==> src/rtl/dac_spi_tx.sv <==
// Serial DAC transmitter: 12-bit sample plus 4-bit control nibble, shifted MSB-first under CS.
// Optional macro DAC_TX_FRAME_CNT_EN adds an 8-bit completed-frame counter output.
module dac_spi_tx #(
  parameter logic [3:0] CTRL_BITS  = 4'b0000,
  parameter int         GAP_CYCLES = 2          // legal range 1..255
) (
  input  logic        SCLK,
  input  logic        reset,
  input  logic        tx_en,
  input  logic [11:0] data_in,
  output logic        ready,
  output logic        SDO,
  output logic        CS,
  output logic        tx_done_tick
`ifdef DAC_TX_FRAME_CNT_EN
  ,
  output logic [7:0]  frame_cnt
`endif
);

  // Handshake: a frame starts on the rising edge where ready=1 and tx_en=1;
  // tx_en seen while ready=0 is dropped, never queued.

  typedef enum logic [1:0] {
    IDLE  = 2'd0,
    SHIFT = 2'd1,
    GAP   = 2'd2
  } state_t;

  localparam logic [7:0] GAP_LOAD = 8'(GAP_CYCLES - 1);

  state_t      state_q, state_d;
  logic [15:0] shift_q, shift_d;
  logic [3:0]  bit_cnt_q, bit_cnt_d;
  logic [7:0]  gap_cnt_q, gap_cnt_d;
  logic        cs_q, cs_d;
  logic        sdo_q, sdo_d;
  logic        ready_q, ready_d;
  logic        done_q, done_d;
  logic [15:0] frame_w;

  assign frame_w = {CTRL_BITS, data_in};

  always_ff @(posedge SCLK) begin
    if (reset) begin
      state_q   <= IDLE;
      shift_q   <= '0;
      bit_cnt_q <= '0;
      gap_cnt_q <= '0;
      cs_q      <= 1'b1;
      sdo_q     <= 1'b0;
      ready_q   <= 1'b1;
      done_q    <= 1'b0;
    end else begin
      state_q   <= state_d;
      shift_q   <= shift_d;
      bit_cnt_q <= bit_cnt_d;
      gap_cnt_q <= gap_cnt_d;
      cs_q      <= cs_d;
      sdo_q     <= sdo_d;
      ready_q   <= ready_d;
      done_q    <= done_d;
    end
  end

  always_comb begin
    state_d   = state_q;
    shift_d   = shift_q;
    bit_cnt_d = bit_cnt_q;
    gap_cnt_d = gap_cnt_q;
    cs_d      = cs_q;
    sdo_d     = sdo_q;
    ready_d   = ready_q;
    done_d    = 1'b0;
    case (state_q)
      IDLE: begin
        if (tx_en) begin
          shift_d   = frame_w;
          sdo_d     = frame_w[15];
          cs_d      = 1'b0;
          ready_d   = 1'b0;
          bit_cnt_d = 4'd15;
          state_d   = SHIFT;
        end
      end
      SHIFT: begin
        // bit_cnt counts bits still to present after the MSB went out on the accept edge
        if (bit_cnt_q != 4'd0) begin
          sdo_d     = shift_q[14];
          shift_d   = {shift_q[14:0], 1'b0};
          bit_cnt_d = bit_cnt_q - 4'd1;
        end else begin
          cs_d      = 1'b1;
          sdo_d     = 1'b0;
          done_d    = 1'b1;
          gap_cnt_d = GAP_LOAD;
          state_d   = GAP;
        end
      end
      GAP: begin
        if (gap_cnt_q == 8'd0) begin
          ready_d = 1'b1;
          state_d = IDLE;
        end else begin
          gap_cnt_d = gap_cnt_q - 8'd1;
        end
      end
      default: begin
        state_d = IDLE;
        cs_d    = 1'b1;
        sdo_d   = 1'b0;
        ready_d = 1'b1;
      end
    endcase
  end

  assign ready        = ready_q;
  assign SDO          = sdo_q;
  assign CS           = cs_q;
  assign tx_done_tick = done_q;

`ifdef DAC_TX_FRAME_CNT_EN
  logic [7:0] frame_cnt_q, frame_cnt_d;

  // Advances with tx_done_tick, so aborted frames are never counted.
  always_comb begin
    frame_cnt_d = frame_cnt_q;
    if (done_d) frame_cnt_d = frame_cnt_q + 8'd1;
  end

  always_ff @(posedge SCLK) begin
    if (reset) frame_cnt_q <= '0;
    else       frame_cnt_q <= frame_cnt_d;
  end

  assign frame_cnt = frame_cnt_q;
`endif

endmodule

==> config.mk <==
export PLATFORM = asap7
export DESIGN_NAME = dac_spi_tx
export DESIGN_NICKNAME = d
export VERILOG_FILES = /design/src/rtl/dac_spi_tx.sv
export SDC_FILE = /design/constraint.sdc
export NUM_CORES = 1
export LEC_CHECK = 0
export ABC_AREA = 1
export BUFFER_PORTS_ARGS = -buffer_cell BUFx2_ASAP7_75t_R
export CORE_AREA = 1 1 9.7 9.9
export CORNER = TC
export CTS_BUF_LIST = BUFx4_ASAP7_75t_R BUFx8_ASAP7_75t_R
export DETAILED_ROUTE_END_ITERATION = 10
export DIE_AREA = 0 0 10.7 10.9
export GPL_TIMING_DRIVEN = 0
export PLACE_DENSITY = 0.6
export SLEW_MARGIN = 15
export SYNTH_ARGS = -nofsm -noshare
export SYNTH_HDL_FRONTEND = slang
export SYNTH_SLANG_ARGS = --single-unit
==> constraint.sdc <==
# times in ps, capacitances in fF
create_clock -name SCLK -period 500 [get_ports SCLK]
set_input_delay 50 -clock SCLK [delete_from_list [all_inputs] [get_ports SCLK]]
set_output_delay 50 -clock SCLK [all_outputs]
set_load 2 [all_outputs]
==> results of run 1 <==
-- critical path: stages (launching register included) --
cell and delay (ps):
DFFHQNx1 77, NAND2x2 40, INVx4 19, OAI21x1 23, AND2x4 39, BUFx12f 25, NAND2x1 11, AOI21x1 12
-- synthesized netlist by cell type --
| cell type | number |
|---|---|
| INVx1 | 39 |
| NAND3x1 | 9 |
| BUFx6f | 1 |
| BUFx12f | 1 |
| OA21x2 | 4 |
| BUFx2 | 5 |
| AND2x4 | 1 |
| AOI21x1 | 30 |
| XOR2x2 | 1 |
| NAND2x2 | 2 |
| NOR2x1 | 22 |
| INVx4 | 1 |
| OR3x1 | 1 |
| BUFx3 | 2 |
| AND3x1 | 1 |
| AND2x2 | 7 |
| INVx3 | 1 |
| DFFHQNx1 | 33 |
| AO21x1 | 15 |
| OAI21x1 | 12 |
| NAND2x1 | 48 |
| NOR3x1 | 2 |
| OR2x2 | 2 |
-- where the power goes --
group / leakage [nW] / total (W) / switching, W / internal (W)
clock network: 0.819 / 0.0000488 / 0.0000262 / 0.0000226
registers: 7.34 / 0.0000934 / 0.00000571 / 0.0000876
logic: 18.0 / 0.0000579 / 0.0000355 / 0.0000224
total: 26.1 / 0.000200 / 0.0000674 / 0.000133
-- per-stage QoR --
| step | power [W] | instance area (um2) | setup slack, ps |
|---|---|---|---|
| floorplan | 0.0001473 | 28.50 | 254.3 |
| global placement | 0.0001549 | 31.61 | 234.9 |
| detailed placement | 0.0001551 | 31.61 | 237.0 |
| CTS | 0.0002020 | 32.34 | 235.0 |
| global route | 0.0002076 | 32.34 | 224.9 |
| finish | 0.0002001 | 32.34 | 235.8 |
-- sequential cells by signal, summed over array words and instances (netlist names) --
signal	count
CS	1
SDO	1
bit_cnt_q	4
gap_cnt_q	8
ready	1
shift_q	15
state_q	2
tx_done_tick	1
-- area by class of cell --
class	instances	area, um2
Fill cell	426	42.31
Tap cell	64	1.866
Buffer	9	0.9477
Clock buffer	6	0.6124
Sequential cell	33	9.623
Multi-Input combinational cell	157	16.07
Clock inverter	2	0.1166
Inverter	41	1.866
Timing Repair Buffer	17	1.239
-- worst max-delay path by stage --
| stage | start | end | slack [ps] | cells after the start |
|---|---|---|---|---|
| 2_1_floorplan | state_q[1] | shift_q[0] | 254 | 7 |
| 3_3_place_gp | state_q[1] | shift_q[3] | 235 | 7 |
| 3_5_place_dp | state_q[1] | shift_q[3] | 237 | 7 |
| 4_1_cts | state_q[1] | shift_q[2] | 235 | 7 |
| 5_1_grt | state_q[1] | shift_q[8] | 225 | 7 |
| 6_report | state_q[1] | shift_q[7] | 236 | 7 |
-- routing by layer --
metal,share of wire [%],vias up,global-route usage [%]
M7,0,-,0
M6,0,0,0
M5,4.3,0,2.123
M4,5.7,19,1.949
M3,47,46,9.546
M2,43,935,10.28
M1,-,791,-
-- kinds of logic after synthesis --
group | Yosys count | synth area share [%]
buffers and inverters | 50 | 9.872
and+or+nand+nor | 95 | 32.58
AOI/OAI and AO/OA | 61 | 23.22
DFF | 33 | 33.76
xor gates and xnor gates | 1 | 0.5627
==> flow_summary.ini, run 1 <==
[cts]
clock-root-buffer = BUFx4
cts_resized = 0
ctsLongestPathBuffers = 2
cts.sinks = 33
cts_buffers = 5
h-tree-depth = 2
cts_setup_buffers = 0
clkTransAtPathRegs_ps = 21
cts_hold_buf = 0
cts_tree = done
clk_latency_ps = 55

[placement]
gp_congestion = 0.4945
dp_hpwl_um = 320.6
numPortBuffers = 17
dp.cells = 321

[worst_setup_path]
cp.required_ps = 540
arrival_ps = 305
critPathCaptureType = register
worstPathMaxFanout = 10
reg2reg_from = state_q[1]
rrSetupSlack_ps = 236
path_class = register to register
rr_endpoint = shift_q[7]
startpoint_type = register
reg2regPathDepth = 7

[sta]
drv_slew = 0
max_freq_ghz = 3.785
tns_ps = 0
timing.final.crit_share_pct = 52.83
hold_viol_final = 0
skew_ps = 3.510
finalSetupViolations = 0
period_needed_ps = 264.2
tightest_slew_ps = 120.0
rsz0062_at_grt = false
slew-limit-headroom_pct = 62.51
hold_slack_ps = 20.75

[global_route]
grt_start_max_net_pins = 11
grt_pass1_vias = 1848
grt_use_total_pct = 4.888
grt_pass1_wl_um = 740
grt_overflow = 0

[worst_hold_path]
worstHoldPathType = input pin to register
min_to = shift_q[0]
hold_start = data_in[0]
hold_path_depth = 3

[synth]
syn-num-nets = 255
synth_seq_area_share_pct = 33.76
synth_area_um2 = 28.50
avgSynthCellArea_um2 = 0.1188
ys_types = 23
ys_ff_latch = 33
synth_warnings = 1
yosysTopAreaCellShare_pct = 33.76
synthCells = 240
synth_top_area_cell = DFFHQNx1
yosys-top-cells-area = DFFHQNx1 34%, NAND2x1 15%, AOI21x1 12%

[route]
m2Wirelength_um = 182
drt_wl_total_um = 423
dr.pass1.iters = 3
wl_m4_um = 24
drc = 0
drt_iter0_drc = 20
num_vias = 1791
ant_nets = 0
drt-wirelength-per-cell_um = 1.286
vias_per_cell = 5.444
m3_length_um = 198

[finish]
fin_cells = 329
final_common_cell = NAND2x1
final_cell_mix = 48 x NAND2x1, 39 x INVx1, 33 x DFFHQNx1, 30 x AOI21x1
layout-drive-gt1-share_pct = 20.00
fin_util_pct = 43.32
n_antenna_cell = 0
area_growth_pct = 13.45
num-nets-final = 279

[floorplanning]
die_w_um = 10.70
start_util_pct = 38.18
core_um2 = 74.65
fp-row-count = 32
dieArea_um2 = 116.6
fp.dieH_um = 10.90
num_io_pins = 19

[power_and_ir_drop]
vdd_drop_max_mv = 1.188
leakagePower_nw = 26.13
powerDensity_nw_per_um2 = 6186

[job]
maxCapViolCount = 0

[outcome]
status = complete, no violations
No activity file was read; power rests on OpenSTA's default activity.
==> inputs of run 2 (changes only) <==
==> constraint.sdc (replaced) <==
# times in ps, capacitances in fF
create_clock -name SCLK -period 270 [get_ports SCLK]
set_input_delay 27 -clock SCLK [delete_from_list [all_inputs] [get_ports SCLK]]
set_output_delay 27 -clock SCLK [all_outputs]
set_load 2 [all_outputs]
==> run 2 against run 1 <==
Compared with the run above: register-to-register slack got worse by 220 ps; final cell count is 0.61% higher; global-route usage hardly changed; flip-flop and latch count is the same; non-clock buffer count increased by 2; critical path depth stayed put; maximum frequency grew 2.2%; largest cell class unchanged.
==> flow_summary.ini, run 2 (synthesis gave the netlist of run 1 again) <==
[route]
drt_wl_total_um = 424
drt_iter0_drc = 21
ant_nets = 0
drc = 0
num_vias = 1803
vias_per_cell = 5.447
dr.pass1.iters = 3
drt-wirelength-per-cell_um = 1.281

[floorplanning]
core_um2 = 74.65
start_util_pct = 38.18
dieArea_um2 = 116.6
num_io_pins = 19
fp-row-count = 32
fp.dieH_um = 10.90
die_w_um = 10.70

[sta]
finalSetupViolations = 0
hold_viol_final = 0
max_freq_ghz = 3.867
tns_ps = 0
timing.final.crit_share_pct = 95.78
skew_ps = 3.512
rsz0062_at_grt = false
drv_slew = 0
tightest_slew_ps = 119.9
slew-limit-headroom_pct = 62.52
period_needed_ps = 258.6

[placement]
numPortBuffers = 17
dp_hpwl_um = 320.6
gp_congestion = 0.4945

[global_route]
grt_overflow = 0
grt_pass1_vias = 1863
grt_pass1_wl_um = 743
grt_start_max_net_pins = 11
grt_use_total_pct = 4.900

[worst_setup_path]
startpoint_type = register
rrSetupSlack_ps = 11
reg2reg_from = state_q[1]
worstPathMaxFanout = 10
cp.required_ps = 310
critPathCaptureType = register
reg2regPathDepth = 7
arrival_ps = 299
path_class = register to register
rr_endpoint = shift_q[7]

[cts]
cts_buffers = 5
clk_latency_ps = 55
ctsLongestPathBuffers = 2
cts_tree = done
cts.sinks = 33
clock-root-buffer = BUFx4
h-tree-depth = 2
cts_setup_buffers = 0
clkTransAtPathRegs_ps = 21

[finish]
top_register = shift_q
nFillCells = 430
top_regs = shift_q: 15 flops, gap_cnt_q: 8 flops, bit_cnt_q: 4 flops
layout-drive-gt1-share_pct = 20.97
n_antenna_cell = 0
final_cell_mix = 48 x NAND2x1, 39 x INVx1, 32 x DFFHQNx1, 30 x AOI21x1, 24 x BUFx2
num-nets-final = 281
largest_reg_flops = 15
area_growth_pct = 14.01
final_common_cell = NAND2x1

[worst_hold_path]
hold_start = data_in[11]
min_to = shift_q[11]
hold_path_depth = 4
worstHoldPathType = input pin to register

[job]
maxCapViolCount = 0

[power_and_ir_drop]
vdd_drop_max_mv = 2.205
p_total_w = 0.0003712
powerDensity_nw_per_um2 = 11420
leakagePower_nw = 26.31

[outcome]
status = complete, no violations
run 2: per-layer routing:
layer	up-vias	track usage (%)	wire [um]
M5	0	2.052	16
M6	0	0	0
M3	50	9.650	200
M1	795	-	-
M2	939	10.28	181
M7	-	0	0
M4	19	1.949	25
run 2: power by group:
group          total (W)  switching, W  internal, W  leakage, nW
Clock          0.0000904     0.0000486    0.0000418        0.819
Sequential      0.000173     0.0000106     0.000162         7.40
Combinational   0.000108     0.0000658    0.0000420         18.1
run 2: critical path: stages (launching register included):
cell      delay (ps)
DFFHQNx2          78
NAND2x2           34
INVx4             19
OAI21x1           22
AND2x4            39
BUFx12f           25
NAND2x1           11
AOI21x1           12
run 2: worst max-delay path by stage:
stage	to	start	depth (start not counted)
6_report	shift_q[7]	state_q[1]	7
5_1_grt	shift_q[8]	state_q[0]	8
2_1_floorplan	shift_q[0]	state_q[1]	7
4_1_cts	shift_q[2]	state_q[1]	7
3_3_place_gp	shift_q[3]	state_q[1]	7
3_5_place_dp	shift_q[3]	state_q[1]	7
run 2: per-stage QoR:
stage | util [%] | setup slack, ps | area [um2] | hold slack (ps) | instances
finish | 43.54 | 11.40 | 32.50 | 11.72 | 331
global route | 43.54 | 1.028 | 32.50 | 10.49 | 331
CTS | 43.52 | 4.984 | 32.48 | 11.55 | 331
detailed placement | 42.34 | 6.983 | 31.61 | 53.60 | 321
global placement | 42.34 | 4.931 | 31.61 | 53.30 | 321
floorplan | - | 24.35 | 28.50 | 36.65 | 240
run 2: timing repair:
item / in CTS / in global routing
hold endpoints to repair: 3 / 0
resized for setup: 0 / 1
endpoints found under the setup margin: 0 / 10
hold buffers: 2 / 0
run 2: area by class of cell:
class                   instances  area [um2]  share of cell area [%]
repair buffers                 19       1.385                   4.262
inverters                      41       1.866                   5.742
well taps                      64       1.866                   5.742
clock buffers                   6      0.6124                   1.884
multi-input cells             157       16.07                   49.44
plain buffers                   9      0.9477                   2.916
clock inverters                 2      0.1166                  0.3589
flip-flops and latches         33       9.637                   29.65
==> inputs of run 3 (changes only) <==
--- a/config.mk
+++ b/config.mk
@@ -7,13 +7,16 @@
 export LEC_CHECK = 0
 export ABC_AREA = 1
 export BUFFER_PORTS_ARGS = -buffer_cell BUFx2_ASAP7_75t_R
+export CELL_PAD_IN_SITES_DETAIL_PLACEMENT = 1
+export CELL_PAD_IN_SITES_GLOBAL_PLACEMENT = 1
 export CORE_AREA = 1 1 9.7 9.9
 export CORNER = TC
 export CTS_BUF_LIST = BUFx4_ASAP7_75t_R BUFx8_ASAP7_75t_R
 export DETAILED_ROUTE_END_ITERATION = 10
 export DIE_AREA = 0 0 10.7 10.9
 export GPL_TIMING_DRIVEN = 0
-export PLACE_DENSITY = 0.6
+export MAX_ROUTING_LAYER = M5
+export PLACE_DENSITY = 0.72
 export SLEW_MARGIN = 15
 export SYNTH_ARGS = -nofsm -noshare
 export SYNTH_HDL_FRONTEND = slang
==> run 3 against run 2 <==
Compared with the run above: flip-flop and latch count did not move; final cell count rose by 0.60%; core utilization rose by 0.45 points; critical path depth did not move; register-to-register slack improved by 10 ps; maximum frequency rose by 4.1%; combinational power rose by 5%; non-clock buffer count rose by 3; critical path type unchanged.
==> flow_summary.ini, run 3 (synthesis gave the netlist of run 1 again) <==
[floorplanning]
core_um2 = 74.65
dieArea_um2 = 116.6
num_io_pins = 19
fp.dieH_um = 10.90
fp-row-count = 32
start_util_pct = 38.18
die_w_um = 10.70

[sta]
finalSetupViolations = 0
drv_slew = 0
hold_viol_final = 0
skew_ps = 2.718
hold_slack_ps = 1.147
fin_ws_ps = 21.69
max_freq_ghz = 4.027
slew-limit-headroom_pct = 62.60
rsz0062_at_grt = false
timing.final.crit_share_pct = 91.97
tns_ps = 0
tightest_slew_ps = 119.7
period_needed_ps = 248.3

[route]
ant_nets = 0
m2Wirelength_um = 197
drt-wirelength-per-cell_um = 1.381
dr.pass1.iters = 3
m3_length_um = 232
vias_per_cell = 5.508
drc = 0
drt_iter0_drc = 11
top_layer = M5
wl_m4_um = 18
num_vias = 1834
drt_wl_total_um = 460

[cts]
cts_buffers = 5
cts_tree = done
clkTransAtPathRegs_ps = 20
clk_latency_ps = 54
cts.sinks = 33
clock-root-buffer = BUFx4
h-tree-depth = 2
ctsLongestPathBuffers = 2

[global_route]
grt_overflow = 0
grt_use_total_pct = 6.929
grt_pass1_wl_um = 807
grt_pass1_vias = 1907
grt_start_max_net_pins = 11

[worst_setup_path]
cp.required_ps = 314
crit_start = gap_cnt_q[4]
critPathCaptureType = register
reg2reg_from = gap_cnt_q[4]
cpMostUsedCell = NAND2x1
slowest_stage = DFFHQNx1
startpoint_type = register
path_class = register to register
crit_buf_inv = 2
cp_slowest_stage_delay_ps = 64
arrival_ps = 292
crit_chain = NAND2x1 -> INVx1 -> NAND2x1 -> OAI21x1 -> BUFx2 -> NAND2x1 -> AND2x2
cp_top_family = simple AND/OR/NAND/NOR gates
worstPathMaxFanout = 8

[finish]
top_regs = shift_q: 15 flops, gap_cnt_q: 8 flops, bit_cnt_q: 4 flops
top_register = shift_q
layout-drive-gt1-share_pct = 21.56
fin_util_pct = 43.98
n_antenna_cell = 0
final_cell_mix = 48 x NAND2x1, 39 x INVx1, 32 x DFFHQNx1, 30 x AOI21x1, 23 x BUFx2
largest_reg_flops = 15
area_growth_pct = 15.19
num-nets-final = 284
final_common_cell = NAND2x1

[power_and_ir_drop]
p_total_w = 0.0003840
powerDensity_nw_per_um2 = 11700
leakagePower_nw = 26.83
vdd_drop_max_mv = 2.362

[worst_hold_path]
worstHoldPathType = input pin to register
hold_start = reset

[placement]
numPortBuffers = 17
preCtsSetupSlack_ps = 4.044
gp_congestion = 0.5106
dp_hpwl_um = 350.6

[job]
maxCapViolCount = 0

[outcome]
status = complete, no violations
[run 3: per-layer routing]
metal	track usage [%]	vias to the layer above
M3	11.06	42
M5	1.663	0
M1	-	800
M2	11.39	972
M6	-	0
M4	1.665	20
M7	-	-
[run 3: metrics by stage]
| step | std cells | instance area (um2) |
|---|---|---|
| 5_1_grt | 333 | 32.83 |
| 2_1_floorplan | 240 | 28.50 |
| 3_5_place_dp | 321 | 31.61 |
| 3_3_place_gp | 321 | 31.61 |
| 4_1_cts | 329 | 32.47 |
| 6_report | 333 | 32.83 |
[run 3: power breakdown]
group          leakage (nW)  internal (W)  switching, W  total [W]
Combinational          18.5     0.0000454     0.0000677   0.000113
Clock                 0.955     0.0000523     0.0000457  0.0000981
Sequential             7.40      0.000163     0.0000104   0.000173
Total                  26.8      0.000260      0.000124   0.000384
[run 3: layout make-up]
class                   count  area [um2]
repair buffers             22       1.662
clock buffers               7      0.7873
well taps                  64       1.866
fillers                   525       41.82
plain buffers               9      0.9477
inverters                  41       1.866
flip-flops and latches     33       9.637
multi-input cells         157       16.07
[run 3: path summary, 6_finish.rpt]
check                           slack [ps]           end  cells past startpoint
worst max-delay path                    22    state_q[1]                      7
worst min-delay path                     1  gap_cnt_q[1]                      2
worst max register to register          22    state_q[1]                      7
worst min register to register          52         ready                      1
[run 3: what timing repair did]
item | CTS | global route
gates resized for setup | 0 | 1
hold endpoints to repair | 1 | 0
hold buffers | 1 | 0
setup buffers | 0 | 4
endpoints found under the setup margin | 0 | 13
[run 3: worst register-to-register path, stage delays in order, from the launching register on]
cell	delay, ps
DFFHQNx1	64
NAND2x1	26
INVx1	23
NAND2x1	20
OAI21x1	11
BUFx2	40
NAND2x1	28
AND2x2	27
